==> src/rtl/reconfig_image_ctrl_if.sv <==
// Device-side reconfiguration bus: the controller drives the enable/trigger/select lines,
// and the device returns an asynchronous error flag.
interface reconfig_image_ctrl_if #(
   parameter int unsigned CBSEL_W = 2
);
   logic               cfg_ENA;
   logic               cfg_CONFIG;
   logic [CBSEL_W-1:0] cfg_CBSEL;
   logic               cfg_ERROR;

   modport master (
      output cfg_ENA,
      output cfg_CONFIG,
      output cfg_CBSEL,
      input  cfg_ERROR
   );

   modport slave (
      input  cfg_ENA,
      input  cfg_CONFIG,
      input  cfg_CBSEL,
      output cfg_ERROR
   );
endinterface

==> src/rtl/reconfig_image_ctrl.sv <==
// Reconfiguration sequencer: SETUP/PULSE/WAIT per attempt, retries, then golden-image fallback.
// Optional IDLE watchdog compiled in with `define RECONFIG_WATCHDOG_EN.
module reconfig_image_ctrl #(
   parameter int unsigned CBSEL_W    = 2,
   parameter int unsigned GOLDEN_IMG = 0,
   parameter int unsigned SETUP_CYC  = 16,
   parameter int unsigned PULSE_CYC  = 8,
   parameter int unsigned TMO_CYC    = 1024,
   parameter int unsigned MAX_RETRY  = 2,
   parameter int unsigned WDT_CYC    = 65536,
   localparam int unsigned RC_W      = (MAX_RETRY > 0) ? $clog2(MAX_RETRY + 1) : 1
) (
   input  logic                  clk,
   input  logic                  rstn,
   input  logic                  req,
   input  logic [CBSEL_W-1:0]    req_img,
   input  logic                  wdt_kick,
   reconfig_image_ctrl_if.master cfg,
   output logic                  busy,
   output logic                  fault,
   output logic [RC_W-1:0]       retry_cnt
);

   localparam logic [2:0] IDLE  = 3'd0;
   localparam logic [2:0] SETUP = 3'd1;
   localparam logic [2:0] PULSE = 3'd2;
   localparam logic [2:0] WAIT  = 3'd3;
   localparam logic [2:0] FAULT = 3'd4;

   localparam int unsigned CNT_MAX_A = (SETUP_CYC > PULSE_CYC) ? SETUP_CYC : PULSE_CYC;
   localparam int unsigned CNT_MAX   = (CNT_MAX_A > TMO_CYC) ? CNT_MAX_A : TMO_CYC;
   localparam int unsigned CNT_W     = $clog2(CNT_MAX + 1);

   localparam logic [CBSEL_W-1:0] GOLD = CBSEL_W'(GOLDEN_IMG);

   logic [2:0]         state_q, state_d;
   logic [CNT_W-1:0]   cnt_q, cnt_d;
   logic [CBSEL_W-1:0] target_q, target_d;
   logic [RC_W-1:0]    rc_q, rc_d;
   logic               err_meta_q, err_sync_q;
   logic               ena_q, ena_d;
   logic               config_q, config_d;
   logic [CBSEL_W-1:0] cbsel_q, cbsel_d;
   logic               busy_q, busy_d;
   logic               fault_q, fault_d;
   logic               start;
   logic [CBSEL_W-1:0] start_img;

`ifdef RECONFIG_WATCHDOG_EN
   localparam int unsigned WDT_W = $clog2(WDT_CYC + 1);

   logic [WDT_W-1:0] wdt_q, wdt_d;
   logic             wdt_fire;

   // A kick in the same cycle as expiry restarts the count instead of firing.
   always_comb begin
      wdt_fire = (state_q == IDLE) && !wdt_kick && (wdt_q == WDT_W'(WDT_CYC - 1));
      if (state_q != IDLE || wdt_kick || wdt_fire) begin
         wdt_d = '0;
      end else begin
         wdt_d = wdt_q + WDT_W'(1);
      end
      start     = req | wdt_fire;
      start_img = wdt_fire ? GOLD : req_img;
   end

   always_ff @(posedge clk or negedge rstn) begin
      if (!rstn) begin
         wdt_q <= '0;
      end else begin
         wdt_q <= wdt_d;
      end
   end
`else
   logic unused_wdt;
   assign unused_wdt = wdt_kick ^ (WDT_CYC == 0);

   always_comb begin
      start     = req;
      start_img = req_img;
   end
`endif

   always_comb begin
      state_d  = state_q;
      target_d = target_q;
      rc_d     = rc_q;
      cnt_d    = (cnt_q == CNT_W'(CNT_MAX)) ? cnt_q : cnt_q + CNT_W'(1);

      case (state_q)
         IDLE: begin
            if (start) begin
               target_d = start_img;
               rc_d     = '0;
               state_d  = SETUP;
            end
         end
         SETUP: begin
            if (cnt_q == CNT_W'(SETUP_CYC - 1)) state_d = PULSE;
         end
         PULSE: begin
            if (cnt_q == CNT_W'(PULSE_CYC - 1)) state_d = WAIT;
         end
         WAIT: begin
            if (err_sync_q || cnt_q == CNT_W'(TMO_CYC - 1)) begin
               if (rc_q < RC_W'(MAX_RETRY)) begin
                  rc_d    = rc_q + RC_W'(1);
                  state_d = SETUP;
               end else if (target_q != GOLD) begin
                  target_d = GOLD;
                  rc_d     = '0;
                  state_d  = SETUP;
               end else begin
                  state_d = FAULT;
               end
            end
         end
         FAULT: state_d = FAULT;
         default: state_d = IDLE;
      endcase

      // Every transition changes state, so this also covers WAIT -> SETUP retries.
      if (state_d != state_q) cnt_d = '0;

      ena_d    = state_d inside {SETUP, PULSE, WAIT};
      config_d = (state_d == PULSE);
      busy_d   = (state_d != IDLE);
      fault_d  = (state_d == FAULT);
      if (state_d == FAULT) begin
         cbsel_d = '0;
      end else if (ena_d) begin
         cbsel_d = target_d;
      end else begin
         cbsel_d = cbsel_q;
      end
   end

   always_ff @(posedge clk or negedge rstn) begin
      if (!rstn) begin
         err_meta_q <= 1'b0;
         err_sync_q <= 1'b0;
         state_q    <= IDLE;
         cnt_q      <= '0;
         target_q   <= GOLD;
         rc_q       <= '0;
         ena_q      <= 1'b0;
         config_q   <= 1'b0;
         cbsel_q    <= GOLD;
         busy_q     <= 1'b0;
         fault_q    <= 1'b0;
      end else begin
         err_meta_q <= cfg.cfg_ERROR;
         err_sync_q <= err_meta_q;
         state_q    <= state_d;
         cnt_q      <= cnt_d;
         target_q   <= target_d;
         rc_q       <= rc_d;
         ena_q      <= ena_d;
         config_q   <= config_d;
         cbsel_q    <= cbsel_d;
         busy_q     <= busy_d;
         fault_q    <= fault_d;
      end
   end

   assign cfg.cfg_ENA    = ena_q;
   assign cfg.cfg_CONFIG = config_q;
   assign cfg.cfg_CBSEL  = cbsel_q;
   assign busy           = busy_q;
   assign fault          = fault_q;
   assign retry_cnt      = rc_q;

endmodule
==> src/flat_wrapper.sv <==
// flat-port wrapper written by rule: the top's interface ports become plain ports
module reconfig_image_ctrl_flat 
#(
   parameter int unsigned CBSEL_W    = 2,
   parameter int unsigned GOLDEN_IMG = 0,
   parameter int unsigned SETUP_CYC  = 16,
   parameter int unsigned PULSE_CYC  = 8,
   parameter int unsigned TMO_CYC    = 1024,
   parameter int unsigned MAX_RETRY  = 2,
   parameter int unsigned WDT_CYC    = 65536,
   localparam int unsigned RC_W      = (MAX_RETRY > 0) ? $clog2(MAX_RETRY + 1) : 1
)
  (clk, rstn, req, req_img, wdt_kick, busy, fault, retry_cnt, cfg_cfg_ENA, cfg_cfg_CONFIG, cfg_cfg_CBSEL, cfg_cfg_ERROR);
  reconfig_image_ctrl_if #(.CBSEL_W(CBSEL_W)) cfg_i ();
  input  logic clk;
  input  logic rstn;
  input  logic req;
  input  logic [CBSEL_W-1:0] req_img;
  input  logic wdt_kick;
  output logic busy;
  output logic fault;
  output logic [RC_W-1:0] retry_cnt;
  output wire logic [$bits(cfg_i.cfg_ENA)-1:0] cfg_cfg_ENA;
  output wire logic [$bits(cfg_i.cfg_CONFIG)-1:0] cfg_cfg_CONFIG;
  output wire logic [$bits(cfg_i.cfg_CBSEL)-1:0] cfg_cfg_CBSEL;
  input wire logic [$bits(cfg_i.cfg_ERROR)-1:0] cfg_cfg_ERROR;
  assign cfg_cfg_ENA = cfg_i.cfg_ENA;
  assign cfg_cfg_CONFIG = cfg_i.cfg_CONFIG;
  assign cfg_cfg_CBSEL = cfg_i.cfg_CBSEL;
  assign cfg_i.cfg_ERROR = cfg_cfg_ERROR;
  reconfig_image_ctrl #(.CBSEL_W(CBSEL_W), .GOLDEN_IMG(GOLDEN_IMG), .SETUP_CYC(SETUP_CYC), .PULSE_CYC(PULSE_CYC), .TMO_CYC(TMO_CYC), .MAX_RETRY(MAX_RETRY), .WDT_CYC(WDT_CYC)) u_core (.clk(clk), .rstn(rstn), .req(req), .req_img(req_img), .wdt_kick(wdt_kick), .cfg(cfg_i), .busy(busy), .fault(fault), .retry_cnt(retry_cnt));
endmodule
==> config.mk <==
export PLATFORM = asap7
export DESIGN_NAME = reconfig_image_ctrl_flat
export DESIGN_NICKNAME = d
export VERILOG_FILES = /design/src/rtl/reconfig_image_ctrl_if.sv /design/src/rtl/reconfig_image_ctrl.sv /design/src/flat_wrapper.sv
export SDC_FILE = /design/constraint.sdc
export NUM_CORES = 1
export LEC_CHECK = 0
export BUFFER_PORTS_ARGS = -buffer_cell BUFx4_ASAP7_75t_R
export CAP_MARGIN = 10
export CORE_ASPECT_RATIO = 1.4
export CORE_UTILIZATION = 51
export CORNER = BC
export CTS_CLUSTER_DIAMETER = 30
export DETAILED_ROUTE_END_ITERATION = 12
export HOLD_SLACK_MARGIN = 15.0
export PLACE_DENSITY = 0.72
export SYNTH_ARGS = -nofsm -noshare
export SYNTH_HDL_FRONTEND = slang
export SYNTH_SLANG_ARGS = --single-unit
export TNS_END_PERCENT = 20
==> constraint.sdc <==
# times in ps, capacitances in fF
create_clock -name clk -period 460 [get_ports clk]
set_input_delay 23 -clock clk [delete_from_list [all_inputs] [get_ports clk]]
set_output_delay 23 -clock clk [all_outputs]
set_load 0.5 [all_outputs]
==> results.ini, run 1 <==
[yosys]
yosys-top-cells-area = DFFASRHQNx1, AND3x1, AND4x2
yosysWarningCount = 1
postSynthRegisterBits = 25
post-synth-top-area-cell = DFFASRHQNx1
ys_types = 30
post_synth_instance_area_um2 = 18.9
synthDominantCellAreaShare = 0.502
post_synth.cell_area_avg_um2 = 0.155
synth-seq-area-share = 0.502
ys_async_sr_fraction = 1.00
synthesis.instances = 122
postSynth.topFlopCell = DFFASRHQNx1

[route]
via_count = 1284
vias_per_cell = 5.89
detailedRoute.firstPassIterationCount = 2
ant_nets = 0
routed.top_layer = M5
m3RoutedLength_um = 187
detail_route.iter0.violations = 50
m2_length_um = 96
detail_route.wirelength_um = 314
drt_drc_violations_left = 0
m4RoutedLength_um = 19
route.detailed.wl_per_inst_um = 1.44

[clock_tree]
ctsLongestPathBuffers = 2
postCtsHoldBufs = 9
cts_made_buffers = 3
root_buffer = BUFx2
tritoncts_clock_tree = done
cts.clk_slew.worst_paths_ps = 30
clk_latency_ps = 36
clock_sinks = 25
htree_depth = 1
cts.repair.resized = 0
post_cts_setup_buffer_count = 0

[floorplanning]
coreArea_um2 = 35.6
design.die.area_um2 = 65.7
row_count = 26
start_util = 0.530
die-height_um = 9.20
boundaryPins = 15
fp.dieW_um = 7.14

[place]
gp_congestion = 0.495
buffer_ports.inserted = 13
dp_hpwl_um = 237

[status]
status = completed

[sta]
max_freq_mhz = 3660
hold_viol_final = 0
setup_total_negative_slack_ps = 0
setup_violation_total_in_the_final_timing_report = 0
finalMaxSlewViolations = 0
worst_slew_pin_slew_ps = 86.9
finalClockSkew_ps = 3.55
setup_repair_after_global_routing_missed_its_margin = false
min_period_over_period = 0.593
final.min_clock_period_ps = 273
timing.max_slew.rel_slack = 0.729

[worst_setup_path]
worst-setup-path-type = reg -> reg
timing.critical_path.required_ps = 483
crit_arrival_ps = 296
critical_path.startpoint = u_core.cnt_q[0]
crit_path_end_kind = register
reg2reg_from = u_core.cnt_q[0]
critPathMaxFanout = 11
worstSetupStartpointType = register

[pwr]
power.share.clock = 0.127
power_leakage_nw = 10.8
post-layout-total-power_mw = 0.278
seqPwrFrac = 0.424
vdd_drop_max_v = 0.00383
netSwitchingFraction = 0.389
pwr_density_cell_nw_per_um2 = 12000
power.net_switching_mw = 0.108
p_int_mw = 0.170
combPwrFrac = 0.449

[global_route]
first_pass_grt_wire_length_um = 540
globalRoute.totalOverflow = 0
grt_pass1_vias = 1264
grt_start_max_net_pins = 26
grtUsageTotal = 0.0623

[cells_and_area]
area_growth_from_synthesis_to_layout_pct = 22.5
antenna-diode-count = 0
highest_count_cells_in_the_layout_ignoring_fill_and_taps = DFFASRHQNx1, TIEHIx1, INVx1
drive_gt1_frac = 0.325
design.final.nets = 174

[worst_hold_path]
hp-class = in -> async

[run]
timing.max_cap.violations = 0

through the flow:
stage               hold slack, ps  utilization  instance area (µm²)  worst slack [ps]  cells
floorplan                     6.10            -                 19.9               212    146
global placement              29.3        0.623                 22.2               197    205
detailed placement            29.3        0.623                 22.2               196    205
CTS                           21.5        0.649                 23.1               190    218
global route                  18.7        0.649                 23.1               181    218
finish                        18.0        0.649                 23.1               187    218
state kept, by name, summed over array words and instances, names as in the netlist:
register / cells
u_core.busy: 1
u_core.cfg.cfg_CBSEL: 2
u_core.cfg.cfg_CONFIG: 1
u_core.cfg.cfg_ENA: 1
u_core.cnt_q: 11
u_core.err_meta_q: 1
u_core.err_sync_q: 1
u_core.fault: 1
u_core.retry_cnt: 2
u_core.state_q: 2
u_core.target_q: 2
power by group through the flow:
stage	clock network [mW]	logic [mW]	registers [mW]
4_1_cts	0.0362	0.125	0.118
6_report	0.0354	0.125	0.118
3_3_place_gp	0	0.121	0.119
5_1_grt	0.0380	0.130	0.120
3_5_place_dp	0	0.124	0.120
2_1_floorplan	0	0.115	0.111
critical path: stages (launching register included):
cell,delay (ps)
DFFASRHQNx1,65
OR5x1,48
OR3x2,36
OAI21x1,20
OA221x2,25
OA22x2,31
AND4x2,30
layout make-up:
type / instances / area [µm²]
Clock buffer: 4 / 0.292
Fill cell: 216 / 12.5
Inverter: 17 / 0.744
Multi-Input combinational cell: 73 / 8.03
Sequential cell: 25 / 9.48
Tap cell: 52 / 1.52
Tie cell: 25 / 1.09
Timing Repair Buffer: 22 / 1.98
cells in the mapped netlist, types with 2 or more instances:
library cell  count
OA21x2            4
OR2x2             3
OR3x4             2
AOI21x1           4
AND3x1           10
INVx1            17
OAI21x1           5
XOR2x2            3
DFFASRHQNx1      25
AND5x1            2
NAND2x1           6
AOI22x1           2
OA211x2           3
OR3x2             2
AND4x1            3
AND4x2            7
BUFx6f            2
NOR2x1            7
BUFx2             4
logic make-up (layout without fill, tap and decap cells):
kind of cell	Yosys count	count (layout)	share of synthesized area
DFF	25	25	0.502
and+or+nand+nor	47	47	0.246
AOI/OAI and AO/OA	22	22	0.145
xor gates and xnor gates	4	4	0.0340
other	1	25	0.00232
buffers and inverters	23	43	0.0703
worst paths after layout:
path / endpoint / slack (ps) / depth (start not counted)
min: u_core.cnt_q[2] / 18 / 3
min in group clk: u_core.err_meta_q / 24 / 4
max reg2reg: u_core.cnt_q[9] / 187 / 6
max: u_core.cnt_q[9] / 187 / 6
max in group asynchronous: u_core.cnt_q[3] / 417 / 3
min reg2reg: u_core.err_sync_q / 32 / 1
routing by layer:
| layer | global-route usage | vias up |
|---|---|---|
| M7 | 0 | - |
| M6 | 0 | 0 |
| M5 | 0.0217 | 0 |
| M4 | 0.0135 | 11 |
| M3 | 0.147 | 56 |
| M2 | 0.115 | 733 |
| M1 | - | 484 |
Power figures use the tool's default switching activity.
==> run 2: changes to the inputs <==
Settings changed: ABC_AREA set to 1, PLACE_DENSITY 0.72 to 0.74.
Clock period 460 ps to 240 ps, I/O delays scaled along.
==> run 2 against run 1 <==
Compared with the run above:
- global-route usage down 0.076 points
- power is 89% higher
- non-clock buffer count rose by 9
- largest power group unchanged
- synthesized cell count rose by 29%
- via count is 11% higher
- clock-buffer cell count did not move
- sequential power grew 70%
- first-iteration DRC count decreased by 22%
- flip-flop and latch count stayed put
- setup slack worse by 170 ps
- clock skew grew 0.40 ps
- critical endpoint unchanged
- hold slack worse by 0.58 ps
- largest cell class is now multi-input combinational cells
==> results.ini, run 2 <==
[floorplanning]
design.die.area_um2 = 73.5  ; was 65.7 µm²
row_count = 28  ; was 26
coreArea_um2 = 41.6  ; was 35.6 µm²
die-height_um = 9.76  ; was 9.20 µm
boundaryPins = 15  ; unchanged
start_util = 0.526  ; was 0.530
fp.dieW_um = 7.54  ; was 7.14 µm

[clock_tree]
postCtsHoldBufs = 13  ; was 9
ctsLongestPathBuffers = 2  ; unchanged
cts.clk_slew.worst_paths_ps = 28  ; was 30 ps
cts.repair.resized = 0  ; unchanged
post_cts_setup_buffer_count = 0  ; unchanged
htree_depth = 1  ; unchanged
clock_sinks = 25  ; unchanged
cts_made_buffers = 3  ; unchanged
root_buffer = BUFx2  ; unchanged
clk_latency_ps = 37  ; was 36 ps
tritoncts_clock_tree = done  ; unchanged

[worst_hold_path]
hp-class = in -> reg  ; was in -> async

[cells_and_area]
multi_input_comb_area_um2 = 10.9  ; was 8.03 µm²
antenna-diode-count = 0  ; unchanged
area_growth_from_synthesis_to_layout_pct = 24.9  ; was 22.5%
layout_commonest_cell = INVx1
largest_reg_flops = 11  ; unchanged
num-fill-cells = 234  ; was 216
design.final.nets = 222  ; was 174
final_cells = 270  ; was 218
layout.core_utilization = 0.657  ; was 0.649
highest_count_cells_in_the_layout_ignoring_fill_and_taps = INVx1, DFFASRHQNx1, TIEHIx1  ; was DFFASRHQNx1, TIEHIx1, INVx1
ff_latch_area_um2 = 9.48  ; unchanged
max_flop_register = u_core.cnt_q  ; unchanged
drive_gt1_frac = 0.252  ; was 0.325

[route]
ant_nets = 0  ; unchanged
drt_drc_violations_left = 0  ; unchanged
detail_route.iter0.violations = 39  ; was 50
via_count = 1424  ; was 1,284
vias_per_cell = 5.27  ; was 5.89
detail_route.wirelength_um = 339  ; was 314 µm
detailedRoute.firstPassIterationCount = 2  ; unchanged
route.detailed.wl_per_inst_um = 1.26  ; was 1.44 µm

[yosys]
yosys-top-cells-area = DFFASRHQNx1, NOR2x1, NAND2x1  ; was DFFASRHQNx1, AND3x1, AND4x2
yosysWarningCount = 1  ; unchanged
postSynthRegisterBits = 25  ; unchanged
synth-seq-area-share = 0.432  ; was 0.502
synthDominantCellAreaShare = 0.432  ; was 0.502
synthesis.instances = 157  ; was 122
postSynth.topFlopCell = DFFASRHQNx1  ; unchanged
post_synth_instance_area_um2 = 21.9  ; was 18.9 µm²
post-synth-top-area-cell = DFFASRHQNx1  ; unchanged
ys_async_sr_fraction = 1.00  ; unchanged
post_synth_most_frequent_cells = INVx1, DFFASRHQNx1, NOR2x1  ; was DFFASRHQNx1, INVx1, AND3x1
post_synth.cell_area_avg_um2 = 0.140  ; was 0.155 µm²
ys_types = 23  ; was 30
yosysMostFrequentCell = INVx1  ; was DFFASRHQNx1

[pwr]
vdd_drop_max_v = 0.00692  ; was 0.00383 V
pwr_density_cell_nw_per_um2 = 19200  ; was 12,000 nW/µm²
power_leakage_nw = 13.4  ; was 10.8 nW

[global_route]
globalRoute.totalOverflow = 0  ; unchanged
grt_pass1_vias = 1498  ; was 1,264
grt_start_max_net_pins = 26  ; unchanged
first_pass_grt_wire_length_um = 614  ; was 540 µm
grtUsageTotal = 0.0615  ; was 0.0623

[place]
buffer_ports.inserted = 13  ; unchanged
dp_hpwl_um = 272  ; was 237 µm
place_inst = 253  ; was 205
gp_congestion = 0.501  ; was 0.495

[sta]
finalClockSkew_ps = 3.95  ; was 3.55 ps
setup_violation_total_in_the_final_timing_report = 0  ; unchanged
finalMaxSlewViolations = 0  ; unchanged
setup_total_negative_slack_ps = 0  ; unchanged
worst_slew_pin_slew_ps = 82.2  ; was 86.9 ps
setup_repair_after_global_routing_missed_its_margin = false  ; unchanged
hold_viol_final = 0  ; unchanged
final.min_clock_period_ps = 218  ; was 273 ps
timing.max_slew.rel_slack = 0.743  ; was 0.729
max_freq_mhz = 4580  ; was 3660 MHz
min_period_over_period = 0.910  ; was 0.593

[worst_setup_path]
crit_arrival_ps = 242  ; was 296 ps
crit_path_end_kind = register  ; unchanged
worstSetupStartpointType = register  ; unchanged
timing.critical_path.required_ps = 264  ; was 483 ps
worst-setup-path-type = reg -> reg  ; unchanged
critPathMaxFanout = 11  ; unchanged

[run]
timing.max_cap.violations = 0  ; unchanged

[status]
status = completed  ; unchanged

-- run 2: critical path: stages (launching register included) --
cell,delay (ps)
DFFASRHQNx1,54
INVx1,21
AND3x1,30
INVx1,14
OAI21x1,17
NOR2x2,16
AOI21x1,14
OAI21x1,11
BUFx6f,19
NOR2x1,9
-- run 2: final cells by class --
class,count,share of cell area
Multi-Input combinational cell,101,0.397
Tie cell,25,0.0400
Sequential cell,25,0.346
Timing Repair Buffer,31,0.101
Tap cell,56,0.0597
Inverter,28,0.0453
Clock buffer,4,0.0107
-- run 2: final timing paths --
check	from	endpoint	slack (ps)	cells after the start
max in group asynchronous	rstn	u_core.cnt_q[1]	197	4
max	u_core.state_q[0]	u_core.cnt_q[9]	22	9
min in group asynchronous	rstn	u_core.retry_cnt[0]	22	4
max reg2reg	u_core.state_q[0]	u_core.cnt_q[9]	22	9
min reg2reg	u_core.err_meta_q	u_core.err_sync_q	33	1
min	req_img[1]	u_core.cfg.cfg_CBSEL[1]	17	5
-- run 2: power by group --
part	internal, mW	switching (mW)	total (mW)
registers	0.169	0.0328	0.201
logic	0.114	0.142	0.256
clock network	0.0224	0.0454	0.0678
total	0.305	0.221	0.525
-- run 2: kinds of logic after synthesis --
family                    Yosys count  share of synthesized area
and+or+nand+nor                    69                      0.315
buffers and inverters              30                     0.0699
AOI/OAI and AO/OA                  25                      0.130
DFF                                25                      0.432
xor gates and xnor gates            7                     0.0512
other                               1                    0.00200
-- run 2: per-layer routing --
layer	wire [µm]	share of wire	track usage	up-vias
M1	-	-	-	576
M2	114	0.34	0.112	802
M3	204	0.60	0.153	39
M4	13	0.038	0.0106	7
M5	6	0.018	0.0154	0
M6	0	0	0	0
M7	0	0	0	-
-- run 2: metrics by stage --
step / cell area (µm²) / hold WS, ps / power [mW] / worst slack, ps
finish: 27.4 / 17.4 / 0.525 / 21.6
global route: 27.4 / 17.1 / 0.546 / 12.4
CTS: 27.4 / 16.2 / 0.529 / 21.5
detailed placement: 26.1 / 18.3 / 0.451 / 25.6
global placement: 26.1 / 18.3 / 0.446 / 27.0
floorplan: 23.0 / -4.90 / 0.399 / 21.0
